**config.mk**
```make
export PLATFORM = asap7
export DESIGN_NAME = spi_flash_responder_flat
export DESIGN_NICKNAME = d
export VERILOG_FILES = /design/src/rtl/spi_flash_responder_if.sv /design/src/rtl/spi_flash_responder.sv /design/src/flat_wrapper.sv
export SDC_FILE = /design/constraint.sdc
export NUM_CORES = 1
export LEC_CHECK = 0
export ABC_AREA = 1
export BUFFER_PORTS_ARGS = -buffer_cell BUFx2_ASAP7_75t_R
export CAP_MARGIN = 5
export CORE_MARGIN = 2.5
export CORE_UTILIZATION = 61
export CORNER = BC
export DETAILED_ROUTE_END_ITERATION = 12
export GPL_TIMING_DRIVEN = 0
export PLACE_DENSITY = 0.83
export SYNTH_ARGS = -nofsm -noshare
export SYNTH_HDL_FRONTEND = slang
export SYNTH_SLANG_ARGS = --single-unit
export TNS_END_PERCENT = 1
```
**constraint.sdc**
```tcl
# times in ps, capacitances in fF
create_clock -name clk -period 311 [get_ports clk]
set_input_delay 46.65 -clock clk [delete_from_list [all_inputs] [get_ports clk]]
set_output_delay 46.65 -clock clk [all_outputs]
set_load 10 [all_outputs]
```
**src/rtl/spi_flash_responder_if.sv**
```systemverilog
// Purpose: bundles the SPI pins and the byte-wide memory read port of the
//          flash responder.
// Ports (slave = the responder):
//   spi_cs_n, spi_sclk, spi_in0  in   SPI select, mode-0 clock, io[0]
//   spi_out[3:0], spi_oe[3:0]    out  io[3:0] values and drive enables
//   mem_rd, mem_addr             out  1-clk read strobe and byte address
//   mem_data                     in   read data, valid the clk after mem_rd
//   busy, cmd_err                out  selected flag, bad-opcode pulse
interface spi_flash_responder_if #(
  parameter int unsigned ADDR_W = 24
);
  logic              spi_cs_n;
  logic              spi_sclk;
  logic              spi_in0;
  logic [3:0]        spi_out;
  logic [3:0]        spi_oe;
  logic              mem_rd;
  logic [ADDR_W-1:0] mem_addr;
  logic [7:0]        mem_data;
  logic              busy;
  logic              cmd_err;

  modport slave (
    input  spi_cs_n, spi_sclk, spi_in0, mem_data,
    output spi_out, spi_oe, mem_rd, mem_addr, busy, cmd_err
  );

  modport master (
    output spi_cs_n, spi_sclk, spi_in0, mem_data,
    input  spi_out, spi_oe, mem_rd, mem_addr, busy, cmd_err
  );
endinterface

```
**src/rtl/spi_flash_responder.sv**
```systemverilog
// Purpose: SPI NOR-flash responder. Oversamples /CS, SCLK and io[0] on clk,
//          decodes READ (0x03), FAST READ (0x0B) and QUAD OUTPUT FAST READ
//          (0x6B), and streams bytes fetched from a synchronous memory port.
// Ports:
//   clk    in  system clock, at least 4x the SCLK frequency
//   reset  in  asynchronous, active-high reset
//   bus    spi_flash_responder_if.slave (SPI pins + memory read port)
module spi_flash_responder #(
  parameter int unsigned ADDR_W       = 24,
  parameter int unsigned DUMMY_CYCLES = 8,
  parameter int unsigned SYNC_STAGES  = 2
) (
  input  logic                  clk,
  input  logic                  reset,
  spi_flash_responder_if.slave  bus
);

  localparam int unsigned CNT_MAX = (DUMMY_CYCLES > 24) ? DUMMY_CYCLES : 24;
  localparam int unsigned CNT_W   = $clog2(CNT_MAX + 1);

  typedef enum logic [2:0] {
    S_IDLE,
    S_CMD,
    S_ADDR,
    S_DUMMY,
    S_DATA,
    S_IGNORE
  } state_t;

  state_t                 state;
  logic [SYNC_STAGES-1:0] cs_sync, sclk_sync, in0_sync;
  logic                   sclk_d;
  logic [CNT_W-1:0]       cnt;
  logic [23:0]            shreg;
  logic                   use_dummy;
  logic                   quad;
  logic [2:0]             bit_idx;
  logic [7:0]             byte_q;
  logic                   ld;

  logic        cs_n_s, sclk_s, in0_s, sclk_rise, sclk_fall, last_unit;
  logic [23:0] shift_next;
  logic [7:0]  byte_now;

  assign cs_n_s     = cs_sync[SYNC_STAGES-1];
  assign sclk_s     = sclk_sync[SYNC_STAGES-1];
  assign in0_s      = in0_sync[SYNC_STAGES-1];
  assign sclk_rise  = sclk_s & ~sclk_d;
  assign sclk_fall  = ~sclk_s & sclk_d;
  assign shift_next = {shreg[22:0], in0_s};
  // Bypass the holding register in the clk the fetched byte arrives, so a
  // fall landing right after the fetch still sees the new byte.
  assign byte_now   = ld ? bus.mem_data : byte_q;
  assign last_unit  = quad ? bit_idx[0] : (bit_idx == 3'd7);

  // Input synchronisers plus one extra SCLK flop for edge detection.
  // The select chain resets to deselected so reset release cannot start a command.
  always_ff @(posedge clk or posedge reset) begin
    if (reset) begin
      cs_sync   <= '1;
      sclk_sync <= '0;
      in0_sync  <= '0;
      sclk_d    <= 1'b0;
    end else begin
      cs_sync   <= {cs_sync[SYNC_STAGES-2:0], bus.spi_cs_n};
      sclk_sync <= {sclk_sync[SYNC_STAGES-2:0], bus.spi_sclk};
      in0_sync  <= {in0_sync[SYNC_STAGES-2:0], bus.spi_in0};
      sclk_d    <= sclk_s;
    end
  end

  // Protocol FSM with registered outputs.
  always_ff @(posedge clk or posedge reset) begin
    if (reset) begin
      state        <= S_IDLE;
      cnt          <= '0;
      shreg        <= '0;
      use_dummy    <= 1'b0;
      quad         <= 1'b0;
      bit_idx      <= '0;
      byte_q       <= '0;
      ld           <= 1'b0;
      bus.spi_out  <= '0;
      bus.spi_oe   <= '0;
      bus.mem_rd   <= 1'b0;
      bus.mem_addr <= '0;
      bus.busy     <= 1'b0;
      bus.cmd_err  <= 1'b0;
    end else begin
      bus.mem_rd  <= 1'b0;
      bus.cmd_err <= 1'b0;
      ld          <= bus.mem_rd;
      if (ld) byte_q <= bus.mem_data;

      if (cs_n_s) begin
        // Deselect aborts whatever was in progress.
        state       <= S_IDLE;
        cnt         <= '0;
        bit_idx     <= '0;
        bus.spi_out <= '0;
        bus.spi_oe  <= '0;
        bus.busy    <= 1'b0;
      end else begin
        case (state)
          S_IDLE: begin
            state    <= S_CMD;
            cnt      <= '0;
            bus.busy <= 1'b1;
          end

          S_CMD: if (sclk_rise) begin
            shreg <= shift_next;
            if (cnt == CNT_W'(7)) begin
              cnt <= '0;
              case (shift_next[7:0])
                8'h03: begin state <= S_ADDR; use_dummy <= 1'b0; quad <= 1'b0; end
                8'h0B: begin state <= S_ADDR; use_dummy <= 1'b1; quad <= 1'b0; end
                8'h6B: begin state <= S_ADDR; use_dummy <= 1'b1; quad <= 1'b1; end
                default: begin
                  state       <= S_IGNORE;
                  bus.cmd_err <= 1'b1;
                end
              endcase
            end else begin
              cnt <= cnt + CNT_W'(1);
            end
          end

          S_ADDR: if (sclk_rise) begin
            shreg <= shift_next;
            if (cnt == CNT_W'(23)) begin
              cnt          <= '0;
              bit_idx      <= '0;
              bus.mem_addr <= shift_next[ADDR_W-1:0];
              bus.mem_rd   <= 1'b1;
              if (use_dummy) begin
                state <= S_DUMMY;
              end else begin
                state      <= S_DATA;
                bus.spi_oe <= 4'b0010;
              end
            end else begin
              cnt <= cnt + CNT_W'(1);
            end
          end

          S_DUMMY: if (sclk_rise) begin
            if (cnt == CNT_W'(DUMMY_CYCLES - 1)) begin
              cnt   <= '0;
              state <= S_DATA;
              if (!quad) bus.spi_oe <= 4'b0010;
            end else begin
              cnt <= cnt + CNT_W'(1);
            end
          end

          S_DATA: if (sclk_fall) begin
            if (quad) begin
              bus.spi_oe  <= 4'b1111;
              bus.spi_out <= bit_idx[0] ? byte_now[3:0] : byte_now[7:4];
            end else begin
              bus.spi_out <= {2'b00, byte_now[3'd7 - bit_idx], 1'b0};
            end
            // Prefetch the next byte as the last unit of this one goes out.
            if (last_unit) begin
              bit_idx      <= '0;
              bus.mem_addr <= bus.mem_addr + ADDR_W'(1);
              bus.mem_rd   <= 1'b1;
            end else begin
              bit_idx <= bit_idx + 3'd1;
            end
          end

          S_IGNORE: ;

          default: state <= S_IDLE;
        endcase
      end
    end
  end

endmodule

```
**src/flat_wrapper.sv**
```systemverilog
// flat-port wrapper written by rule: the top's interface ports become plain ports
module spi_flash_responder_flat 
#(
  parameter int unsigned ADDR_W       = 24,
  parameter int unsigned DUMMY_CYCLES = 8,
  parameter int unsigned SYNC_STAGES  = 2
)
  (clk, reset, bus_spi_cs_n, bus_spi_sclk, bus_spi_in0, bus_mem_data, bus_spi_out, bus_spi_oe, bus_mem_rd, bus_mem_addr, bus_busy, bus_cmd_err);
  spi_flash_responder_if #(.ADDR_W(ADDR_W)) bus_i ();
  input  logic clk;
  input  logic reset;
  input wire logic [$bits(bus_i.spi_cs_n)-1:0] bus_spi_cs_n;
  input wire logic [$bits(bus_i.spi_sclk)-1:0] bus_spi_sclk;
  input wire logic [$bits(bus_i.spi_in0)-1:0] bus_spi_in0;
  input wire logic [$bits(bus_i.mem_data)-1:0] bus_mem_data;
  output wire logic [$bits(bus_i.spi_out)-1:0] bus_spi_out;
  output wire logic [$bits(bus_i.spi_oe)-1:0] bus_spi_oe;
  output wire logic [$bits(bus_i.mem_rd)-1:0] bus_mem_rd;
  output wire logic [$bits(bus_i.mem_addr)-1:0] bus_mem_addr;
  output wire logic [$bits(bus_i.busy)-1:0] bus_busy;
  output wire logic [$bits(bus_i.cmd_err)-1:0] bus_cmd_err;
  assign bus_i.spi_cs_n = bus_spi_cs_n;
  assign bus_i.spi_sclk = bus_spi_sclk;
  assign bus_i.spi_in0 = bus_spi_in0;
  assign bus_i.mem_data = bus_mem_data;
  assign bus_spi_out = bus_i.spi_out;
  assign bus_spi_oe = bus_i.spi_oe;
  assign bus_mem_rd = bus_i.mem_rd;
  assign bus_mem_addr = bus_i.mem_addr;
  assign bus_busy = bus_i.busy;
  assign bus_cmd_err = bus_i.cmd_err;
  spi_flash_responder #(.ADDR_W(ADDR_W), .DUMMY_CYCLES(DUMMY_CYCLES), .SYNC_STAGES(SYNC_STAGES)) u_core (.clk(clk), .reset(reset), .bus(bus_i));
endmodule
```
==> results of run 1 <==
==> cell usage in the layout, fill, tap and decap left out, types with 6 or more instances in the layout <==
cell	n
AND3x1	12
OAI21x1	59
INVx1	87
AOI21x1	25
AND2x2	17
AND4x1	6
DFFASRHQNx1	85
BUFx3	7
NAND3x1	9
NOR2x1	85
TIEHIx1	85
AO21x2	6
AO21x1	46
XOR2x2	10
BUFx2	62
BUFx4	9
OA21x2	8
NAND2x1	48
==> sequential cells by signal, summed over array words and instances (netlist names), 2 cells and up <==
name,cells
u_core.bus.spi_oe,2
u_core.state,3
u_core.byte_q,8
u_core.bus.spi_out,4
u_core.bus.mem_addr,24
u_core.shreg,23
u_core.cnt,5
u_core.sclk_sync,2
u_core.bit_idx,3
u_core.in0_sync,2
u_core.cs_sync,2
==> worst reg2reg max path: stages (launching register included) <==
cell and delay [ps]:
DFFASRHQNx1 54, INVx2 19, NOR2x2 13, NAND2x2 20, NOR2x2 17, AOI21x1 23
NOR2x2 26, INVx3 18, BUFx6f 20, NAND2x1 15, OAI21x1 7
==> cells in the mapped netlist, drive strengths merged <==
library cell	n	area (sq um)
XNOR2	2	0.321
OA211	1	0.117
NOR2	89	8.02
TIEHI	1	0.0437
NOR3	3	0.612
AO21	52	4.64
NAND3	9	1.44
AOI221	1	0.204
AO22	3	0.394
INV	93	4.16
AND4	6	0.612
NAND2	52	4.78
OA21	8	0.816
AOI22	1	0.146
OAI22	1	0.146
XOR2	10	1.60
OR4	3	0.306
DFFASRHQN	85	32.2
AOI211	4	0.700
OR2	3	0.262
AOI21	25	2.92
AND3	13	1.15
AND2	17	1.49
OAI21	59	6.88
BUF	20	1.71
==> power groups by stage <==
stage	Combinational (uW)	Clock, uW	Sequential [uW]
final	804	289	540
after global routing	839	303	547
after CTS	805	292	540
after detailed placement	802	0	549
after global placement	786	0	548
after floorplan	700	0	538
==> final timing paths <==
path	end	slack, ps
setup / recovery	u_core.bus.mem_addr[12]	66
hold reg to reg	u_core.sclk_sync[1]	32
min in group clk	u_core.in0_sync[0]	7
hold / removal	u_core.bus.mem_addr[21]	4
max in group asynchronous	u_core.shreg[6]	225
setup reg to reg	u_core.bus.mem_addr[12]	66
==> layout make-up <==
cell class | instances | area share (%)
Multi-Input combinational cell | 362 | 42.7
Sequential cell | 85 | 36.6
Buffer | 20 | 1.94
Inverter | 93 | 4.74
Clock buffer | 14 | 2.06
Tap cell | 80 | 2.65
Timing Repair Buffer | 52 | 4.87
Tie cell | 85 | 4.23
Clock inverter | 2 | 0.166
==> stage by stage <==
| stage | cell area, sq um | worst slack (ps) | setup TNS (ps) | hold slack, ps | power, uW |
|---|---|---|---|---|---|
| 2_1_floorplan | 79.4 | 40.3 | 0 | 30.8 | 1240 |
| 3_3_place_gp | 85.1 | -16.6 | -30.9 | 31.4 | 1330 |
| 3_5_place_dp | 85.8 | 73.3 | 0 | 31.8 | 1350 |
| 4_1_cts | 87.9 | 69.3 | 0 | 2.81 | 1640 |
| 5_1_grt | 87.9 | 59.6 | 0 | 1.21 | 1690 |
| 6_report | 87.9 | 66.4 | 0 | 4.25 | 1630 |
==> logic make-up (layout without fill, tap and decap cells) <==
kind of cell    Yosys count  count (layout)  share of synthesized area [%]
other cells               1              85                         0.0578
compound gates          155             155                           22.4
flops                    85              85                           42.6
buf+inv                 113             181                           7.74
xor+xnor                 12              12                           2.54
simple gates            195             195                           24.7
==> metal layers <==
| layer | track usage [%] | part of all wire [%] |
|---|---|---|
| M4 | 1.82 | 7.2 |
| M3 | 14.6 | 54 |
| M2 | 14.2 | 35 |
| M5 | 2.21 | 3.7 |
| M6 | 0 | 0 |
| M7 | 0 | 0 |
==> flow_metrics.env, run 1 <==
export IMPL_initial_utilization_pct=63.3
export IMPL_vias=5180
export IMPL_core_sq_um=120
export IMPL_status="finished clean"
export IMPL_critPathMaxFanout=10
export IMPL_dieArea_sq_um=260
export IMPL_leakagePower_uw=0.0426
export IMPL_grt_overflow=0
export IMPL_portBuffers=47
export IMPL_postCtsSetupBuffers=0
export IMPL_path_clk_slew_ps=19
export IMPL_final_core_utilization_pct=73.6
export IMPL_nFillCells=630
export IMPL_cts_tree="done"
export IMPL_cpLargestDelayFamily="simple AND/OR/NAND/NOR gates"
export IMPL_crit_cells=10
export IMPL_grt_pass1_vias=5011
export IMPL_r2r_start="u_core.state[1]"
export IMPL_routedWlPerCell_um=1.80
export IMPL_die_y_um=16.1
export IMPL_crit_chain="INVx2, NOR2x2, NAND2x2, NOR2x2, AOI21x1, NOR2x2, INVx3, BUFx6f, NAND2x1, OAI21x1"
export IMPL_final_min_clock_period_ps=245
export IMPL_arrival_ps=279
export IMPL_power_density_nw_per_um2=18600
export IMPL_cts_buffers=9
export IMPL_avgViaCountPerCell=6.53
export IMPL_dieWidth_um=16.1
export IMPL_crit_path_frequent_cell="NOR2x2"
export IMPL_wl_m3_um=764
export IMPL_first_iter_violations=118
export IMPL_slew_headroom_pct=78.6
export IMPL_power_internal_uw=886
export IMPL_drc=0
export IMPL_avgSynthCellArea_sq_um=0.135
export IMPL_power_share_clock_pct=17.7
export IMPL_route_m4_wl_um=102
export IMPL_place_hpwl_um=1120
export IMPL_grt_pass1_wl_um=2400
export IMPL_first_pass_iters=4
export IMPL_nets=721
export IMPL_setup_viol=0
export IMPL_max_cap_violations=0
export IMPL_track_usage_pct=6.80
export IMPL_switching_share_pct=45.7
export IMPL_gp_congestion=0.553
export IMPL_clkLatencyLatePin_ps=48
export IMPL_hold_violations=0
export IMPL_power_frac_comb_pct=49.2
export IMPL_finalMaxSlewViolations=0
export IMPL_ys_warn_count=1
export IMPL_postSynthCellCount=561
export IMPL_startpoint_type="flop"
export IMPL_cp_end_kind="flop"
export IMPL_post_cts_resized=0
export IMPL_wirelength_m2_um=505
export IMPL_crit_buf_inv=3
export IMPL_power_switching_uw=747
export IMPL_synth_seq_cells=85
export IMPL_ys_seq_area_share_pct=42.6
export IMPL_crit_start="u_core.state[1]"
export IMPL_peakVddDrop_mv=11.6
export IMPL_slowest_stage="DFFASRHQNx1"
export IMPL_htreeDepth=3
export IMPL_path_class="flop to flop"
export IMPL_cts_path_max_buffers=2
export IMPL_pwr_share_seq_pct=33.1
export IMPL_cts_root_buffer="BUFx4"
export IMPL_min_period_over_period_pct=78.7
export IMPL_crit_required_ps=345
export IMPL_grt_max_degree=45
export IMPL_io_pins=48
export IMPL_placed_cells=774
export IMPL_layout_drive_gt1_share_pct=21.2
export IMPL_rsz0062_at_grt="false"
export IMPL_min_path_type="primary input to async pin"
export IMPL_clock_sinks=85
export IMPL_rows=40
export IMPL_synth_distinct_cells=34
export IMPL_drtAntennaViolNets=0
export IMPL_drt_wl_total_um=1430
export IMPL_clock_skew_final_ps=2.90
export IMPL_multi_input_area_sq_um=37.6
export IMPL_max_stage_delay_ps=54
export IMPL_syn_area_sq_um=75.7
export IMPL_seqCellArea_sq_um=32.2
export IMPL_fin_cells=793
export IMPL_diodes=0
export IMPL_rr_worst_depth=10
export IMPL_worst_pin_slew_ps=68.6
export IMPL_ctsHoldBuffers=3
export IMPL_fmax_ghz=4.09
export IMPL_areaGrowthSynthToFinish_pct=16.2
(Power assumes the default switching activity.)
==> run 2, diff against run 1 <==
clock period = 245 ps   (was 311 ps; I/O delays follow)
==> flow_metrics.env, run 2 (synthesis results as in run 1) <==
export IMPL_crit_required_ps=280
export IMPL_areaGrowthSynthToFinish_pct=17.3
export IMPL_io_pins=48
export IMPL_routedWlPerCell_um=1.74
export IMPL_core_sq_um=120
export IMPL_final_core_utilization_pct=74.2
export IMPL_hold_violations=0
export IMPL_drt_wl_total_um=1400
export IMPL_largest_reg_flops=24
export IMPL_arrival_ps=272
export IMPL_critPathMaxFanout=10
export IMPL_portBuffers=47
export IMPL_dieWidth_um=16.1
export IMPL_gp_congestion=0.532
export IMPL_clock_sinks=85
export IMPL_nets=735
export IMPL_final_cell_mix="INVx1 (87), NOR2x1 (85), DFFASRHQNx1 (85), TIEHIx1 (85), BUFx2 (71)"
export IMPL_avgViaCountPerCell=6.38
export IMPL_min_path_type="primary input to async pin"
export IMPL_die_y_um=16.1
export IMPL_grt_pass1_wl_um=2340
export IMPL_cts_root_buffer="BUFx4"
export IMPL_track_usage_pct=6.62
export IMPL_first_iter_violations=121
export IMPL_power_density_nw_per_um2=23000
export IMPL_finalMaxSlewViolations=0
export IMPL_rows=40
export IMPL_status="finished clean"
export IMPL_top_register="u_core.bus.mem_addr"
export IMPL_grt_overflow=0
export IMPL_htreeDepth=3
export IMPL_place_hpwl_um=1070
export IMPL_initial_utilization_pct=63.3
export IMPL_slew_headroom_pct=82.6
export IMPL_rsz0062_at_grt="false"
export IMPL_first_pass_iters=3
export IMPL_dieArea_sq_um=260
export IMPL_cts_path_max_buffers=2
export IMPL_peakVddDrop_mv=11.8
export IMPL_fmax_ghz=4.21
export IMPL_path_class="flop to flop"
export IMPL_diodes=0
export IMPL_cts_buffers=9
export IMPL_path_clk_slew_ps=20
export IMPL_vias=5145
export IMPL_cts_tree="done"
export IMPL_layout_drive_gt1_share_pct=22.6
export IMPL_min_period_over_period_pct=96.9
export IMPL_clock_skew_final_ps=3.47
export IMPL_grt_max_degree=86
export IMPL_setup_viol=0
export IMPL_startpoint_type="flop"
export IMPL_grt_pass1_vias=4963
export IMPL_max_cap_violations=0
export IMPL_tns_ps=0
export IMPL_largest_registers="u_core.bus.mem_addr (24), u_core.shreg (23), u_core.byte_q (8)"
export IMPL_clkLatencyLatePin_ps=48
export IMPL_placed_cells=772
export IMPL_drtAntennaViolNets=0
export IMPL_cp_end_kind="flop"
export IMPL_post_cts_resized=0
export IMPL_final_common_cell="INVx1"
export IMPL_worst_pin_slew_ps=55.6
export IMPL_final_min_clock_period_ps=237
export IMPL_fin_cells=806
export IMPL_drc=0
export IMPL_leakagePower_uw=0.0434
## run 2: cell types whose count changed in the layout (fill, tap and decap cells not counted)
cell   change
INVx3      +1
BUFx3      +5
BUFx8      -2
BUFx2      +9
## run 2: routing by layer
metal,part of all wire (%),GRT usage (%),wire length [um]
M3,54,14.4,753
M4,7.8,1.56,109
M6,0,0,0
M5,3.6,2.03,51
M7,0,0,0
M2,35,13.9,486
## run 2: worst paths after layout
| check | start | endpoint | slack (ps) | cells past startpoint |
|---|---|---|---|---|
| setup reg to reg | u_core.state[1] | u_core.bus.mem_addr[13] | 8 | 9 |
| min in group clk | bus_spi_in0 | u_core.in0_sync[0] | 10 | 3 |
| hold reg to reg | u_core.bus.mem_rd | u_core.ld | 31 | 1 |
| setup / recovery | u_core.state[1] | u_core.bus.mem_addr[13] | 8 | 9 |
| hold / removal | reset | u_core.bus.mem_addr[1] | 4 | 3 |
| max in group asynchronous | reset | u_core.cs_sync[1] | 152 | 5 |
## run 2: final cells by class
class	count	area (sq um)
plain buffers	20	1.71
inverters	93	4.17
well taps	80	2.33
clock buffers	12	1.46
clock inverters	3	0.219
tie cells	85	3.72
fillers	648	30.8
repair buffers	66	5.38
flip-flops and latches	85	32.2
multi-input cells	362	37.6
## run 2: repair_timing
item / CTS / global route
hold endpoints to repair: 6 / 11
setup endpoints to repair: 0 / 16
hold buffers: 9 / 3
setup buffers: 0 / 5
## run 2: worst max-delay path: stages (launching register included)
cell and delay (ps):
DFFASRHQNx1 54, INVx2 18, AND3x2 33, OAI21x1 20
NAND2x2 19, NOR2x2 20, INVx3 16, BUFx6f 20
NAND2x1 11, OAI21x1 7
## run 2: report_power, final
group / switching (uW) / internal, uW
clock network: 179 / 154
logic: 645 / 376
registers: 121 / 565
## run 2: stage by stage
step	instance area [sq um]	power (uW)	setup WS, ps	hold WS, ps
6_report	88.8	2040	7.62	4.24
5_1_grt	88.8	2110	1.48	3.62
4_1_cts	87.5	2040	4.21	1.43
3_5_place_dp	85.1	1710	7.06	32.2
3_3_place_gp	85.1	1690	9.92	31.4
2_1_floorplan	79.4	1570	32.4	26.8
==> run 3, diff against run 2 <==
PLACE_DENSITY = 0.88   (was 0.83)
==> flow_metrics.env, run 3 (synthesis results as in run 1) <==
export IMPL_grt_use_m4_pct=1.74
export IMPL_cp_end_kind="flop"
export IMPL_peakVddDrop_mv=11.0
export IMPL_grt_max_degree=86
export IMPL_dieWidth_um=16.1
export IMPL_clock_sinks=85
export IMPL_grt_pass1_vias=4848
export IMPL_diodes=0
export IMPL_cts_path_max_buffers=2
export IMPL_largest_reg_flops=24
export IMPL_areaGrowthSynthToFinish_pct=17.2
export IMPL_place_hpwl_um=1090
export IMPL_leakagePower_uw=0.0433
export IMPL_portBuffers=47
export IMPL_drc=0
export IMPL_first_iter_violations=111
export IMPL_r2r_start="u_core.state[1]"
export IMPL_nets=732
export IMPL_io_pins=48
export IMPL_m3_usage_pct=14.5
export IMPL_final_common_cell="INVx1"
export IMPL_tns_ps=0
export IMPL_path_clk_slew_ps=20
export IMPL_core_sq_um=120
export IMPL_grt_pass1_wl_um=2320
export IMPL_worst_pin_slew_ps=57.1
export IMPL_power_density_nw_per_um2=23300
export IMPL_arrival_ps=271
export IMPL_routedWlPerCell_um=1.77
export IMPL_min_period_over_period_pct=96.6
export IMPL_crit_required_ps=279
export IMPL_layout_drive_gt1_share_pct=22.4
export IMPL_largest_registers="u_core.bus.mem_addr (24), u_core.shreg (23), u_core.byte_q (8)"
export IMPL_cts_root_buffer="BUFx4"
export IMPL_grt_busiest_layer="M3"
export IMPL_min_path_type="primary input to flop"
export IMPL_startpoint_type="flop"
export IMPL_finalMaxSlewViolations=0
export IMPL_hp_start="bus_mem_data[3]"
export IMPL_max_cap_violations=0
export IMPL_cts_tree="done"
export IMPL_final_min_clock_period_ps=237
export IMPL_crit_start="u_core.state[1]"
export IMPL_cts_buffers=9
export IMPL_top_register="u_core.bus.mem_addr"
export IMPL_setup_viol=0
export IMPL_vias=5250
export IMPL_clkLatencyLatePin_ps=48
export IMPL_drtAntennaViolNets=0
export IMPL_clock_skew_final_ps=3.44
export IMPL_hold_violations=0
export IMPL_die_y_um=16.1
export IMPL_grt_overflow=0
export IMPL_first_pass_iters=4
export IMPL_avgViaCountPerCell=6.53
export IMPL_grt_use_m2_pct=13.8
export IMPL_critPathMaxFanout=10
export IMPL_rows=40
export IMPL_final_cell_mix="INVx1 (87), NOR2x1 (85), DFFASRHQNx1 (85), TIEHIx1 (85), BUFx2 (69)"
export IMPL_dieArea_sq_um=260
export IMPL_fmax_ghz=4.23
export IMPL_final_core_utilization_pct=74.2
export IMPL_track_usage_pct=6.65
export IMPL_gp_congestion=0.553
export IMPL_status="finished clean"
export IMPL_initial_utilization_pct=63.3
export IMPL_drt_wl_total_um=1420
export IMPL_htreeDepth=3
export IMPL_rsz0062_at_grt="false"
export IMPL_path_class="flop to flop"
export IMPL_slew_headroom_pct=82.2
## run 3: routing by layer
| layer | up-vias | routed length (um) |
|---|---|---|
| M1 | 2012 | - |
| M2 | 2862 | 478 |
| M3 | 328 | 767 |
| M4 | 48 | 129 |
| M5 | 0 | 46 |
| M6 | 0 | 0 |
| M7 | - | 0 |
## run 3: cell type report
class	count	area [sq um]
multi-input combinational	362	37.6
clock inverter	4	0.335
tap	80	2.33
sequential	85	32.2
buffer	20	1.71
tie	85	3.72
fill	570	30.8
inverter	93	4.17
clock buffer	12	1.56
timing repair buffer	63	5.13
## run 3: path summary, 6_finish.rpt
kind                            cells past startpoint                       to  slack [ps]
worst max-delay path                               10  u_core.bus.mem_addr[17]           8
worst min-delay path                                3         u_core.byte_q[3]           3
worst max register to register                     10  u_core.bus.mem_addr[17]           8
worst min register to register                      1      u_core.sclk_sync[1]          32
max in group asynchronous                           5        u_core.cs_sync[0]         147
min in group asynchronous                           3         u_core.byte_q[5]           8
## run 3: power breakdown
part	internal [uW]	switching [uW]
Clock	171	186
Combinational	375	648
Sequential	564	120
## run 3: per-stage QoR
step | instances | hold WS (ps) | total power [uW] | setup WS, ps | instance area (sq um)
floorplan | 645 | 26.8 | 1570 | 32.4 | 79.4
CTS | 797 | 1.17 | 2060 | 3.81 | 87.7
global route | 804 | 0.0491 | 2140 | 2.05 | 88.7
global placement | 772 | 31.6 | 1690 | 11.4 | 85.1
detailed placement | 772 | 31.9 | 1710 | 8.19 | 85.1
finish | 804 | 3.25 | 2070 | 8.44 | 88.7
## run 3: critical path, stage by stage (launching register included)
cell,delay [ps]
DFFASRHQNx1,53
INVx2,18
NOR2x2,12
NAND2x2,20
NOR2x2,17
AOI21x1,23
NOR2x2,20
INVx3,16
BUFx6f,20
NAND2x1,10
OAI21x1,7
## run 3: repair_timing
item                       in CTS  in global routing
hold buffers                    9                  2
resized for setup               0                  0
setup endpoints to repair       0                 16
hold endpoints to repair        6                 16
setup buffers                   0                  3
